[src/rtl/simd_vec_lane_packer.sv]
// Scalar (a,b) element stream to lane-parallel A/B beats for the SIMD MAC, with start/last framing.
// Optional sticky err_o for dropped/clamped commands when SIMD_PACKER_ERR_EN is defined.
module simd_vec_lane_packer #(
  parameter  int NUM_LANES    = 4,
  parameter  int ELEM_W       = 16,
  parameter  int MAX_NUM_ELEM = 64,
  localparam int LEN_W        = $clog2(MAX_NUM_ELEM + 1)
) (
  input  logic                        clk,
  input  logic                        rst_n,
  input  logic                        cmd_valid_i,
  output logic                        cmd_ready_o,
  input  logic [LEN_W-1:0]            cmd_len_i,
  input  logic                        elem_valid_i,
  output logic                        elem_ready_o,
  input  logic [ELEM_W-1:0]           elem_a_i,
  input  logic [ELEM_W-1:0]           elem_b_i,
  output logic                        valid_o,
  output logic                        start_o,
  output logic                        last_o,
  output logic [NUM_LANES*ELEM_W-1:0] a_o,
  output logic [NUM_LANES*ELEM_W-1:0] b_o
`ifdef SIMD_PACKER_ERR_EN
  ,
  output logic                        err_o
`endif
);

  localparam int LIDX_W = $clog2(NUM_LANES);
  localparam logic [LIDX_W-1:0] LAST_LANE = LIDX_W'(NUM_LANES - 1);
  localparam logic [LEN_W-1:0]  MAX_LEN   = LEN_W'(MAX_NUM_ELEM);

  typedef enum logic {IDLE, PACK} state_t;

  state_t              state_reg, state_next;
  logic [LEN_W-1:0]    remaining_reg;
  logic [LIDX_W-1:0]   lane_idx_reg;
  logic                first_beat_reg;
  logic [ELEM_W-1:0]   a_stage_reg [NUM_LANES];
  logic [ELEM_W-1:0]   b_stage_reg [NUM_LANES];

  logic                cmd_fire, elem_fire, len_zero, len_over;
  logic                last_elem, lane_full, beat;
  logic [LEN_W-1:0]    len_eff;
  logic [NUM_LANES*ELEM_W-1:0] beat_a, beat_b;

  assign cmd_fire  = cmd_valid_i & cmd_ready_o;
  assign elem_fire = elem_valid_i & elem_ready_o;
  assign len_zero  = (cmd_len_i == '0);
  assign len_over  = (cmd_len_i > MAX_LEN);
  assign len_eff   = len_over ? MAX_LEN : cmd_len_i;
  assign last_elem = (remaining_reg == LEN_W'(1));
  assign lane_full = (lane_idx_reg == LAST_LANE);
  assign beat      = elem_fire & (last_elem | lane_full);

  always_ff @(posedge clk or negedge rst_n) begin
    if (!rst_n) state_reg <= IDLE;
    else        state_reg <= state_next;
  end

  always_comb begin
    state_next = state_reg;
    case (state_reg)
      IDLE:    if (cmd_fire && !len_zero) state_next = PACK;
      PACK:    if (beat && last_elem)     state_next = IDLE;
      default: state_next = IDLE;
    endcase
  end

  always_comb begin
    cmd_ready_o  = 1'b0;
    elem_ready_o = 1'b0;
    case (state_reg)
      IDLE:    cmd_ready_o  = 1'b1;
      PACK:    elem_ready_o = 1'b1;
      default: ;
    endcase
  end

  always_ff @(posedge clk or negedge rst_n) begin
    if (!rst_n) begin
      remaining_reg  <= '0;
      lane_idx_reg   <= '0;
      first_beat_reg <= 1'b0;
    end else if (cmd_fire && !len_zero) begin
      remaining_reg  <= len_eff;
      lane_idx_reg   <= '0;
      first_beat_reg <= 1'b1;
    end else if (elem_fire) begin
      remaining_reg <= remaining_reg - LEN_W'(1);
      if (beat) begin
        lane_idx_reg   <= '0;
        first_beat_reg <= 1'b0;
      end else begin
        lane_idx_reg <= lane_idx_reg + LIDX_W'(1);
      end
    end
  end

  always_ff @(posedge clk or negedge rst_n) begin
    if (!rst_n) begin
      for (int k = 0; k < NUM_LANES; k++) begin
        a_stage_reg[k] <= '0;
        b_stage_reg[k] <= '0;
      end
    end else if (beat) begin
      for (int k = 0; k < NUM_LANES; k++) begin
        a_stage_reg[k] <= '0;
        b_stage_reg[k] <= '0;
      end
    end else if (elem_fire) begin
      a_stage_reg[lane_idx_reg] <= elem_a_i;
      b_stage_reg[lane_idx_reg] <= elem_b_i;
    end
  end

  // Completed beat: staged lanes below lane_idx, the incoming element at lane_idx, zeros above.
  for (genvar gi = 0; gi < NUM_LANES; gi++) begin : g_lane
    localparam logic [LIDX_W-1:0] LANE = LIDX_W'(gi);
    assign beat_a[gi*ELEM_W +: ELEM_W] = (LANE < lane_idx_reg)  ? a_stage_reg[gi] :
                                         (LANE == lane_idx_reg) ? elem_a_i : '0;
    assign beat_b[gi*ELEM_W +: ELEM_W] = (LANE < lane_idx_reg)  ? b_stage_reg[gi] :
                                         (LANE == lane_idx_reg) ? elem_b_i : '0;
  end

  always_ff @(posedge clk or negedge rst_n) begin
    if (!rst_n) begin
      valid_o <= 1'b0;
      start_o <= 1'b0;
      last_o  <= 1'b0;
      a_o     <= '0;
      b_o     <= '0;
    end else begin
      valid_o <= beat;
      start_o <= beat & first_beat_reg;
      last_o  <= beat & last_elem;
      if (beat) begin
        a_o <= beat_a;
        b_o <= beat_b;
      end
    end
  end

`ifdef SIMD_PACKER_ERR_EN
  always_ff @(posedge clk or negedge rst_n) begin
    if (!rst_n)                                  err_o <= 1'b0;
    else if (cmd_fire && (len_zero || len_over)) err_o <= 1'b1;
  end
`endif

endmodule

[config.mk]
export PLATFORM = ihp-sg13g2
export DESIGN_NAME = simd_vec_lane_packer
export DESIGN_NICKNAME = d
export VERILOG_FILES = /design/src/rtl/simd_vec_lane_packer.sv
export SDC_FILE = /design/constraint.sdc
export NUM_CORES = 1
export LEC_CHECK = 0
export ABC_AREA = 1
export BUFFER_PORTS_ARGS = -buffer_cell sg13g2_buf_1
export CAP_MARGIN = 20
export CORE_AREA = 20 20 232 235
export DETAILED_ROUTE_END_ITERATION = 10
export DIE_AREA = 0 0 252 255
export GPL_TIMING_DRIVEN = 0
export HOLD_SLACK_MARGIN = 0.02
export PLACE_DENSITY = 0.69
export SLEW_MARGIN = 20
export SYNTH_ARGS = -nofsm -noshare
export SYNTH_HDL_FRONTEND = slang
export SYNTH_SLANG_ARGS = --single-unit
[constraint.sdc]
create_clock -name clk -period 1.8 [get_ports clk]
set_clock_uncertainty 0.2 [all_clocks]
set_input_delay 0.09 -clock clk [delete_from_list [all_inputs] [get_ports clk]]
set_output_delay 0.09 -clock clk [all_outputs]
set_load 0.01 [all_outputs]
==> results of run 1 <==
-- cells in the mapped netlist --
cell	n
nand2_1	281
dfrbpq_1	238
a21oi_1	186
inv_1	142
nor2_1	101
nand4_1	96
nand3_1	70
o21ai_1	42
buf_1	40
buf_2	29
buf_8	23
nor2_2	15
a21oi_2	10
buf_4	9
inv_2	6
nor2b_1	4
xnor2_1	3
buf_16	2
nand2_2	2
a21o_1	1
nand2b_1	1
nand3b_1	1
nor2b_2	1
nor3_1	1
nor3_2	1
xor2_1	1
-- stage by stage --
stage / cells / setup WS (ns) / setup TNS [ns]
final: 1709 / 0.1006 / 0
after global routing: 1709 / 0.008723 / 0
after CTS: 1705 / 0.01959 / 0
after detailed placement: 1617 / -0.9511 / -95.50
after global placement: 1481 / -4.478 / -1043.17
after floorplan: 1306 / 0.5467 / 0
-- power by group --
group	switching [mW]	internal, mW
Combinational	3.90	2.42
Sequential	0.763	10.4
Clock	1.59	2.95
Total	6.25	15.8
-- worst max-delay path, cell delays in order --
cell and delay (ns):
dlygate4sd3_1 0.36, buf_1 0.10, inv_2 0.07, nand2_1 0.10, o21ai_1 0.13, buf_2 0.15
buf_2 0.15, o21ai_1 0.07, nand2_1 0.04, dlygate4sd3_1 0.37, nand2_1 0.05
-- final timing paths --
path                                    end  depth (start not counted)  slack (ns)            start
max in group asynchronous   b_stage_reg[55]                          5        0.61            rst_n
min in group asynchronous   a_stage_reg[62]                          3        0.19            rst_n
min                          first_beat_reg                          6        0.08     cmd_len_i[2]
max reg2reg                         a_o[48]                          7        0.12  lane_idx_reg[1]
min reg2reg                 a_stage_reg[55]                          2        0.09  a_stage_reg[55]
max                        remaining_reg[1]                         11        0.10     cmd_len_i[6]
-- layer usage --
layer,routed length (µm),up-vias,GRT usage (%)
Metal3,24760,283,17.83
Metal1,-,5270,-
Metal5,22,-,0
Metal2,27140,5082,26.99
Metal4,2027,3,0.1566
-- repair_timing --
action                                  in CTS  in global routing
endpoints found under the setup margin     154                129
pin swaps                                    0                  3
gates resized for setup                     24                 16
setup buffers                                1                  4
hold buffers                                45                  0
endpoints found under the hold margin      228                  0
-- cells by family (layout without fill, tap and decap cells) --
logic type             count (synthesis)  in the layout  share of synthesized area (%)
flip-flops                           238            238                          56.02
AND/OR/NAND/NOR                      574            574                          22.75
XOR/XNOR                               4              4                         0.2790
AO/OA/AOI/OAI                        239            239                          10.70
buffers and inverters                251            654                          10.25
-- final cells by class --
class	count	area, µm²
Sequential cell	238	11660
Clock inverter	1	7.258
Fill cell	2442	19160
Multi-Input combinational cell	817	7022
Inverter	148	816.5
Buffer	103	1328
Timing Repair Buffer	361	3153
Clock buffer	41	1664
-- placed cells by master (no fill, tap or decap) --
| cell | synthesis | layout |
|---|---|---|
| buf_1 | 40 | 331 |
| nand2_1 | 281 | 280 |
| dfrbpq_1 | 238 | 238 |
| a21oi_1 | 186 | 186 |
| inv_1 | 142 | 142 |
| nor2_1 | 101 | 101 |
| nand4_1 | 96 | 96 |
| nand3_1 | 70 | 70 |
| dlygate4sd3_1 | 0 | 45 |
| buf_2 | 29 | 44 |
| o21ai_1 | 42 | 42 |
| buf_8 | 23 | 36 |
| buf_16 | 2 | 34 |
| nor2_2 | 15 | 15 |
| buf_4 | 9 | 15 |
| a21oi_2 | 10 | 10 |
| inv_2 | 6 | 7 |
| nor2b_1 | 4 | 4 |
| nand2_2 | 2 | 3 |
| xnor2_1 | 3 | 3 |
| nor2b_2 | 1 | 1 |
| a21o_1 | 1 | 1 |
| nor3_1 | 1 | 1 |
| nand3b_1 | 1 | 1 |
| xor2_1 | 1 | 1 |
| nor3_2 | 1 | 1 |
| nand2b_1 | 1 | 1 |
==> summary.txt, run 1 <==
post-DR wirelength/cell: 31.57 µm
slew of the pin with the lowest slew margin: 0.2824 ns
Final min period: 1.699 ns
largest net degree at the start of global routing: 9
fin. max-slew vios: 0
FF+latch count, synth: 238
DIE AREA: 0.06426 mm²
clk root buf: buf_8
Layout Utilization: 57.24%
number of global-route vias before repair: 10960
ANT nets after route: 0
Num CTS Buffers: 39
GRT Util Overall: 10.99%
Yosys top cell area share: 56.02%
clock slew at reported path FFs: 0.03 ns
Initial Util: 46.44%
post-layout power: 22.01 mW
die width: 252 µm
Yosys top cell by area: dfrbpq_1
final setup fails: 0
RSZ-0062 raised after global routing: no
crit end category: flop
initial antenna violation count: 0
Tapcells: 0
Skew-Pair Late Insertion Delay: 0.29 ns
H-tree depth: 3
fin crit share: 94.41%
Worst VDD drop: 16.33 mV
DRT iter0 DRCs: 612
vias per cell: 6.225
slew margin rel.: 88.74%
Synth Warn #: 1
CTS Sinks: 238
CP Max Fanout: 8
nets@finish: 1751
synth-to-layout area growth: 23.25%
I/O Buffers: 175
CP Class: in -> reg
drt total wl: 53950 µm
max cap viols: 0
status: finished clean
first-pass GRT wire length: 81060 µm
CTS Buffer Depth: 3
IO Count: 176
registers with the most flip-flops: a_o: 64 flops, b_o: 64 flops
pwr dens: 858.1 mW/mm²
required time of the critical path: 1.78 ns
Row Count: 56
Die H: 255 µm
placed inst area: 0.02307 mm²
routability congestion estimate: 0.5604
syn_area_per_cell: 15.94 µm²
register area share after synthesis: 56.02%
syn_nets: 1349
Min-Delay Path Class: in -> reg
final instance area: 0.02565 mm²
Critical Path Source Type: input pin
pins over their fanout limit: 0
Post-Syn Area: 0.02081 mm²
Post-Synthesis Cells: 1306
Final Hold Viols: 0
share of layout cells above drive strength 1: 9.713%
Synth area leaders: dfrbpq_1 56%, nand2_1 9.8%, a21oi_1 8.1%
remaining routing DRC violations: 0
n_diodes: 0
hold_ws: 0.07584 ns
CTS tree: built
P_leak: 1357 nW
Synth cell types: 26
DR pass1 iterations: 4
Fmax: 588.4 MHz
grt total ovfl: 0
Post-DP HPWL: 41990 µm
data arrival time of the worst path: 1.68 ns
Core ar.: 0.04481 mm²
vias post-DR: 10640
No activity file was read; power rests on OpenSTA's default activity.
==> run 2, diff against run 1 <==
SETUP_SLACK_MARGIN = 0.5   (was default)
==> run 2 against run 1 <==
  * The run now ends with negative hold slack unresolved
  * Die area stayed put
  * Total power is 11% higher
  * Via count is 7.9% higher
  * Cell area is 15% higher
  * Count of clock-buffer cells in the layout stayed put
  * Largest cell class unchanged
  * Highest routed layer unchanged
==> summary.txt, run 2 (same netlist as run 1, synthesis figures left out) <==
status: complete, but fails checks
failing checks: negative hold slack
n_diodes: 0 (unchanged)
FILL cells: 2007 (-18%)
initial antenna violation count: 0 (unchanged)
GRT Util Overall: 11.27% (+0.28 points)
post-placement cell count: 1617 (unchanged)
largest net degree at the start of global routing: 9 (unchanged)
Row Count: 56 (unchanged)
Core ar.: 0.04481 mm² (unchanged)
Layout Utilization: 65.78% (+8.5 points)
Initial Util: 46.44% (unchanged)
pins over their fanout limit: 0 (unchanged)
slew of the pin with the lowest slew margin: 0.2927 ns (+0.01029 ns)
max cap viols: 0 (unchanged)
share of layout cells above drive strength 1: 23.03% (+13 points)
P_leak: 1261 nW (-7.1%)
DRT iter0 DRCs: 740 (+21%)
Die H: 255 µm (unchanged)
I/O Buffers: 175 (unchanged)
final instance area: 0.02948 mm² (+15%)
CTS Buffer Depth: 3 (unchanged)
DR pass1 iterations: 4 (unchanged)
hold_buf cts: 41 (-8.9%)
WL Metal4: 4718 µm (+130%)
Fmax: 654.2 MHz (+11%)
CTS tree: built
final setup fails: 0 (unchanged)
worst-path cell chain: inv_4, nor2_2, nand2_2, nor2_2, nand2_2, buf_8, nand2_2, buf_8, buf_16, buf_16, buf_16, buf_16, buf_16, nor2_2, a21oi_2
pwr dens: 828.8 mW/mm² (-3.4%)
fin crit share: 84.92% (-9.5 points)
Worst VDD drop: 13.48 mV (-17%)
post-layout power: 24.43 mW (+11%)
clock slew at reported path FFs: 0.03 ns (about the same)
drt total wl: 61140 µm (+13%)
grt total ovfl: 0 (unchanged)
Tapcells: 0 (unchanged)
required time of the critical path: 1.77 ns (about the same)
vias post-DR: 11480 (+7.9%)
first-pass GRT wire length: 83100 µm (+2.5%)
max incr delay on CP: 0.20 ns (-0.17 ns)
Critical Path Source Type: flop
area of the multi-input gates: 0.007446 mm² (+6.0%)
Final Hold Viols: 2 (+2)
nets@finish: 1818 (+3.8%)
clk root buf: buf_8
Post-DP HPWL: 41990 µm (unchanged)
post-DR wirelength/cell: 34.42 µm (+9.0%)
number of global-route vias before repair: 11160 (+1.9%)
die width: 252 µm (unchanged)
Crit-path slowest cell: dfrbpq_2
ANT nets after route: 0 (unchanged)
slew margin rel.: 88.33% (-0.41 points)
Post-Place Setup Slack: -0.9511 ns (unchanged)
fin. max-slew vios: 0 (unchanged)
CP Class: reg -> reg
most common cell after layout, fill and taps aside: buf_1
data arrival time of the worst path: 1.50 ns (-0.18 ns)
DR WL Metal3: 26060 µm (+5.3%)
crit end category: flop
RSZ-0062 raised after global routing: yes
hold_ws: -0.02825 ns (-0.1041 ns)
most frequent cells in the layout: 287 x buf_1, 231 x dfrbpq_1, 210 x nand2_1, 156 x a21oi_1, 123 x inv_1
synth-to-layout area growth: 41.64%
most frequent CP cell: buf_16
post-route worst setup slack: 0.2714 ns (+0.1708 ns)
Post-Route Setup TNS: 0 ns (unchanged)
Skew-Pair Late Insertion Delay: 0.30 ns (about the same)
IO Count: 176 (unchanged)
Finished Layout Cells: 1776 (+3.9%)
DIE AREA: 0.06426 mm² (unchanged)
CP Max Fanout: 8 (unchanged)
Num CTS Buffers: 39 (unchanged)
remaining routing DRC violations: 0 (unchanged)
H-tree depth: 3 (unchanged)
CTS Sinks: 238 (unchanged)
registers with the most flip-flops: a_o: 64 flops, b_o: 64 flops
vias per cell: 6.463 (+3.8%)
wire length on Metal2: 30230 µm (+11%)
placed inst area: 0.02307 mm² (unchanged)
Min-Delay Path Class: in -> reg
Final min period: 1.529 ns (-0.1708 ns)
Reg area: 0.01167 mm² (+0.11%)
top sig layer: Metal5
routability congestion estimate: 0.5604 (unchanged)
==> run 2: cell types whose count changed in the layout (fill, tap and decap cells not counted), moves of 44 or more <==
cell / change
buf_1: -44
nand2_1: -70
buf_8: +49
nand2_2: +70
buf_16: +52
==> run 2: critical path: cells and delay by family, from the launching register on <==
family / cells / cell delay [ns]
compound gates: 1 / 0.06
flops: 1 / 0.20
simple gates: 6 / 0.37
buf+inv: 8 / 0.57
==> run 2: timing repair <==
action,4_1_cts,5_1_grt
setup endpoints to repair,235,237
resized for setup,140,344
hold endpoints to repair,227,3
pin swaps,15,66
setup buffers,26,50
==> run 2: layout make-up <==
cell class | count | area share (%)
timing repair buffer | 428 | 19.59
buffer | 103 | 6.882
clock buffer | 41 | 5.644
sequential | 238 | 39.60
clock inverter | 1 | 0.02462
inverter | 148 | 2.998
multi-input combinational | 817 | 25.26
==> run 2: power by group <==
part / switching [mW] / internal [mW]
clock: 1.62 / 2.95
combinational: 4.64 / 4.00
sequential: 0.821 / 10.4
==> run 2: path summary, 6_finish.rpt <==
kind | cells past startpoint | slack, ns | end | from
min | 6 | -0.03 | remaining_reg[2] | elem_valid_i
min reg2reg | 2 | 0.09 | a_stage_reg[58] | a_stage_reg[58]
max in group asynchronous | 5 | 0.60 | b_stage_reg[55] | rst_n
max | 15 | 0.27 | a_o[47] | remaining_reg[0]
max reg2reg | 15 | 0.27 | a_o[47] | remaining_reg[0]
min in group asynchronous | 3 | 0.19 | remaining_reg[4] | rst_n
==> run 2: per-layer routing <==
metal,global-route usage [%],vias up
Metal1,-,5406
Metal2,27.85,5503
Metal3,18.04,553
Metal4,0.3132,17
Metal5,0,-
==> run 3, diff against run 2 <==
ABC_AREA = 0   (was 1)
CORE_AREA = 20 20 233 236   (was 20 20 232 235)
DIE_AREA = 0 0 253 256   (was 0 0 252 255)
PLACE_DENSITY = 0.71   (was 0.69)
clock period = 1.3 ns   (was 1.8 ns; I/O delays follow)
==> run 3 against run 2 <==
  * The flow finishes with violations (negative hold slack, negative setup slack)
  * Hold slack worse by 0.13 ns
  * Sequential share of layout area is 1.5 points higher
  * Routed wire length down 9.8%
  * Register-to-register slack got worse by 0.62 ns
  * Critical path depth shrank 5
  * Via count decreased by 14%
==> summary.txt, run 3 <==
WL Metal4: 3019 µm (-36%)
FILL cells: 2065 (+2.9%)
first-pass GRT wire length: 78940 µm (-5.0%)
slew of the pin with the lowest slew margin: 0.4144 ns (+0.1217 ns)
Synth Warn #: 1 (unchanged)
pwr dens: 1211 mW/mm² (+46%)
DRT iter0 DRCs: 633 (-14%)
DIE AREA: 0.06477 mm² (+0.79%)
I/O Buffers: 143 (-18%)
Critical R2R Launch: remaining_reg[4]
RSZ-0062 raised after global routing: yes
nets@finish: 1572 (-14%)
share of layout cells above drive strength 1: 20.85% (-2.2 points)
ANT nets after route: 0 (unchanged)
post-route worst setup slack: -0.3497 ns (-0.6211 ns)
H-tree depth: 3 (unchanged)
post-DR wirelength/cell: 36.03 µm (+4.7%)
Synth top cells by count: 238 x dfrbpq_1, 161 x nand2_1, 157 x mux2_1, 103 x o21ai_1, 100 x inv_1
most frequent cell after synthesis: dfrbpq_1
pins over their fanout limit: 0 (unchanged)
drt total wl: 55120 µm (-9.8%)
CTS tree: built
most common cell after layout, fill and taps aside: buf_1
Skew-Pair Late Insertion Delay: 0.30 ns (about the same)
hold_ws: -0.1582 ns (-0.1300 ns)
Core ar.: 0.04501 mm² (+0.45%)
die width: 253 µm (+0.40%)
CP Class: reg -> reg
Worst VDD drop: 27.89 mV (+110%)
routability congestion estimate: 0.5782 (+3.2%)
Post-DP HPWL: 39870 µm (-5.1%)
clk root buf: buf_8
Row Count: 56 (unchanged)
wire length on Metal2: 27410 µm (-9.3%)
Post-Synthesis Cells: 1132 (-13%)
fin crit share: 126.9% (+42 points)
data arrival time of the worst path: 1.62 ns (+0.12 ns)
remaining routing DRC violations: 0 (unchanged)
Reg area: 0.01173 mm² (+0.47%)
slew margin rel.: 83.47% (-4.9 points)
fin. max-slew vios: 0 (unchanged)
Initial Util: 46.88% (+0.44 points)
Yosys top cell area share: 55.25% (-0.77 points)
largest net degree at the start of global routing: 9 (unchanged)
register area share after synthesis: 55.25% (-0.77 points)
final setup fails: 230 (+230)
failing checks: negative hold slack, negative setup slack
Synth cell types: 30 (+15%)
Num CTS Buffers: 39 (unchanged)
Final Hold Viols: 155 (+153)
post-layout power: 34.56 mW (+41%)
Tapcells: 0 (unchanged)
hold_sp: elem_a_i[1]
vias per cell: 6.465 (about the same)
IO Count: 176 (unchanged)
Worst Setup SP: remaining_reg[4]
required time of the critical path: 1.27 ns (-0.50 ns)
syn_area_per_cell: 18.64 µm² (+17%)
Finished Layout Cells: 1530 (-14%)
status: complete, but fails checks
DR WL Metal3: 24690 µm (-5.3%)
post-placement cell count: 1394 (-14%)
clock slew at reported path FFs: 0.03 ns (about the same)
Critical Path Source Type: flop
Post-Syn Area: 0.02110 mm² (+1.4%)
CTS Sinks: 238 (unchanged)
Die H: 256 µm (+0.39%)
grt total ovfl: 0 (unchanged)
Fmax: 606.2 MHz (-7.3%)
Final min period: 1.650 ns (+0.1211 ns)
area of the multi-input gates: 0.007363 mm² (-1.1%)
registers with the most flip-flops: a_o: 64 flops, b_o: 64 flops
n_diodes: 0 (unchanged)
GRT Util Overall: 10.82% (-0.45 points)
crit end category: flop
DR pass1 iterations: 4 (unchanged)
Top FF cell, synth: dfrbpq_1
synth-to-layout area growth: 35.21%
Min-Delay Path Class: in -> reg
max cap viols: 0 (unchanged)
Synth area leaders: dfrbpq_1 55%, mux2_1 13%, nand2_1 5.5%
syn_nets: 1175 (-13%)
vias post-DR: 9892 (-14%)
most frequent cells in the layout: 242 x buf_1, 201 x dfrbpq_1, 161 x nand2_1, 157 x mux2_1, 116 x buf_8
number of global-route vias before repair: 9894 (-11%)
CTS Buffer Depth: 3 (unchanged)
P_leak: 1332 nW (+5.7%)
CP Max Fanout: 8 (unchanged)
initial antenna violation count: 0 (unchanged)
Yosys top cell by area: dfrbpq_1
FF+latch count, synth: 238 (unchanged)
==> run 3: cell count changes after synthesis, sizes merged, moves of 34 or more <==
cell / change
a21oi: -152
a22oi: +36
inv: -46
mux2: +157
nand2: -122
nand3: -34
nand4: -64
nor2: -53
o21ai: +61
==> run 3: power by group <==
| group | switching, mW | internal, mW | total (mW) |
|---|---|---|---|
| logic | 5.92 | 7.10 | 13.0 |
| registers | 1.01 | 14.2 | 15.2 |
| clock network | 2.23 | 4.08 | 6.31 |
==> run 3: logic make-up (layout without fill, tap and decap cells) <==
kind of cell              after synthesis  in the layout  synth area share (%)
xor gates and xnor gates                3              3                0.2064
buffers and inverters                 223            621                 10.10
muxes                                 157            157                 13.50
and+or+nand+nor                       325            325                 12.48
DFF                                   238            238                 55.25
AOI/OAI and AO/OA                     186            186                 8.463
==> run 3: path summary, 6_finish.rpt <==
kind	slack (ns)	to	cells past startpoint
setup / recovery	-0.35	a_stage_reg[34]	10
max in group asynchronous	0.49	b_o[59]	6
min in group asynchronous	0.01	b_stage_reg[53]	3
setup reg to reg	-0.35	a_stage_reg[34]	10
hold / removal	-0.16	a_o[49]	3
hold reg to reg	0.07	start_o	1
==> run 3: metal layers <==
metal	vias up	part of all wire, %	global-route usage [%]
Metal4	4	5.5	0.5625
Metal2	4715	50	26.17
Metal3	408	45	17.55
Metal5	-	0.015	0
Metal1	4765	-	-
==> run 3: what timing repair did <==
action,CTS,global route
resized for setup,266,148
hold buffers,8,1
endpoints found under the hold margin,234,200
setup buffers,49,36
pin swaps,11,18
setup endpoints to repair,594,424
==> run 3: worst max-delay path, cell delays in order (launching register included) <==
cell      delay [ns]
dfrbpq_1        0.20
or2_1           0.12
buf_2           0.10
or3_1           0.17
buf_8           0.09
buf_8           0.08
buf_16          0.08
a21oi_2         0.13
buf_8           0.12
buf_16          0.08
mux2_1          0.16
==> run 3: metrics by stage <==
step           hold WS, ns  cell area (µm²)  setup WS, ns  TNS (ns)  util, %
6_report           -0.1582            28530       -0.3497    -67.23    63.39
5_1_grt            -0.1629            28530       -0.4087    -78.50    63.39
4_1_cts            -0.1804            27340       -0.3539    -65.21    60.75
3_5_place_dp       0.06700            23140        -1.235   -180.67    51.41
3_3_place_gp       0.05722            22280        -4.840  -1167.97    49.49
2_1_floorplan     -0.03799            21240       -0.1033    -11.36        -
==> run 3: cell type report <==
type | instances | share of cell area, %
Buffer | 121 | 6.499
Clock buffer | 41 | 5.831
Clock inverter | 1 | 0.02544
Inverter | 102 | 1.965
Multi-Input combinational cell | 671 | 25.80
Sequential cell | 238 | 41.10
Timing Repair Buffer | 356 | 18.78
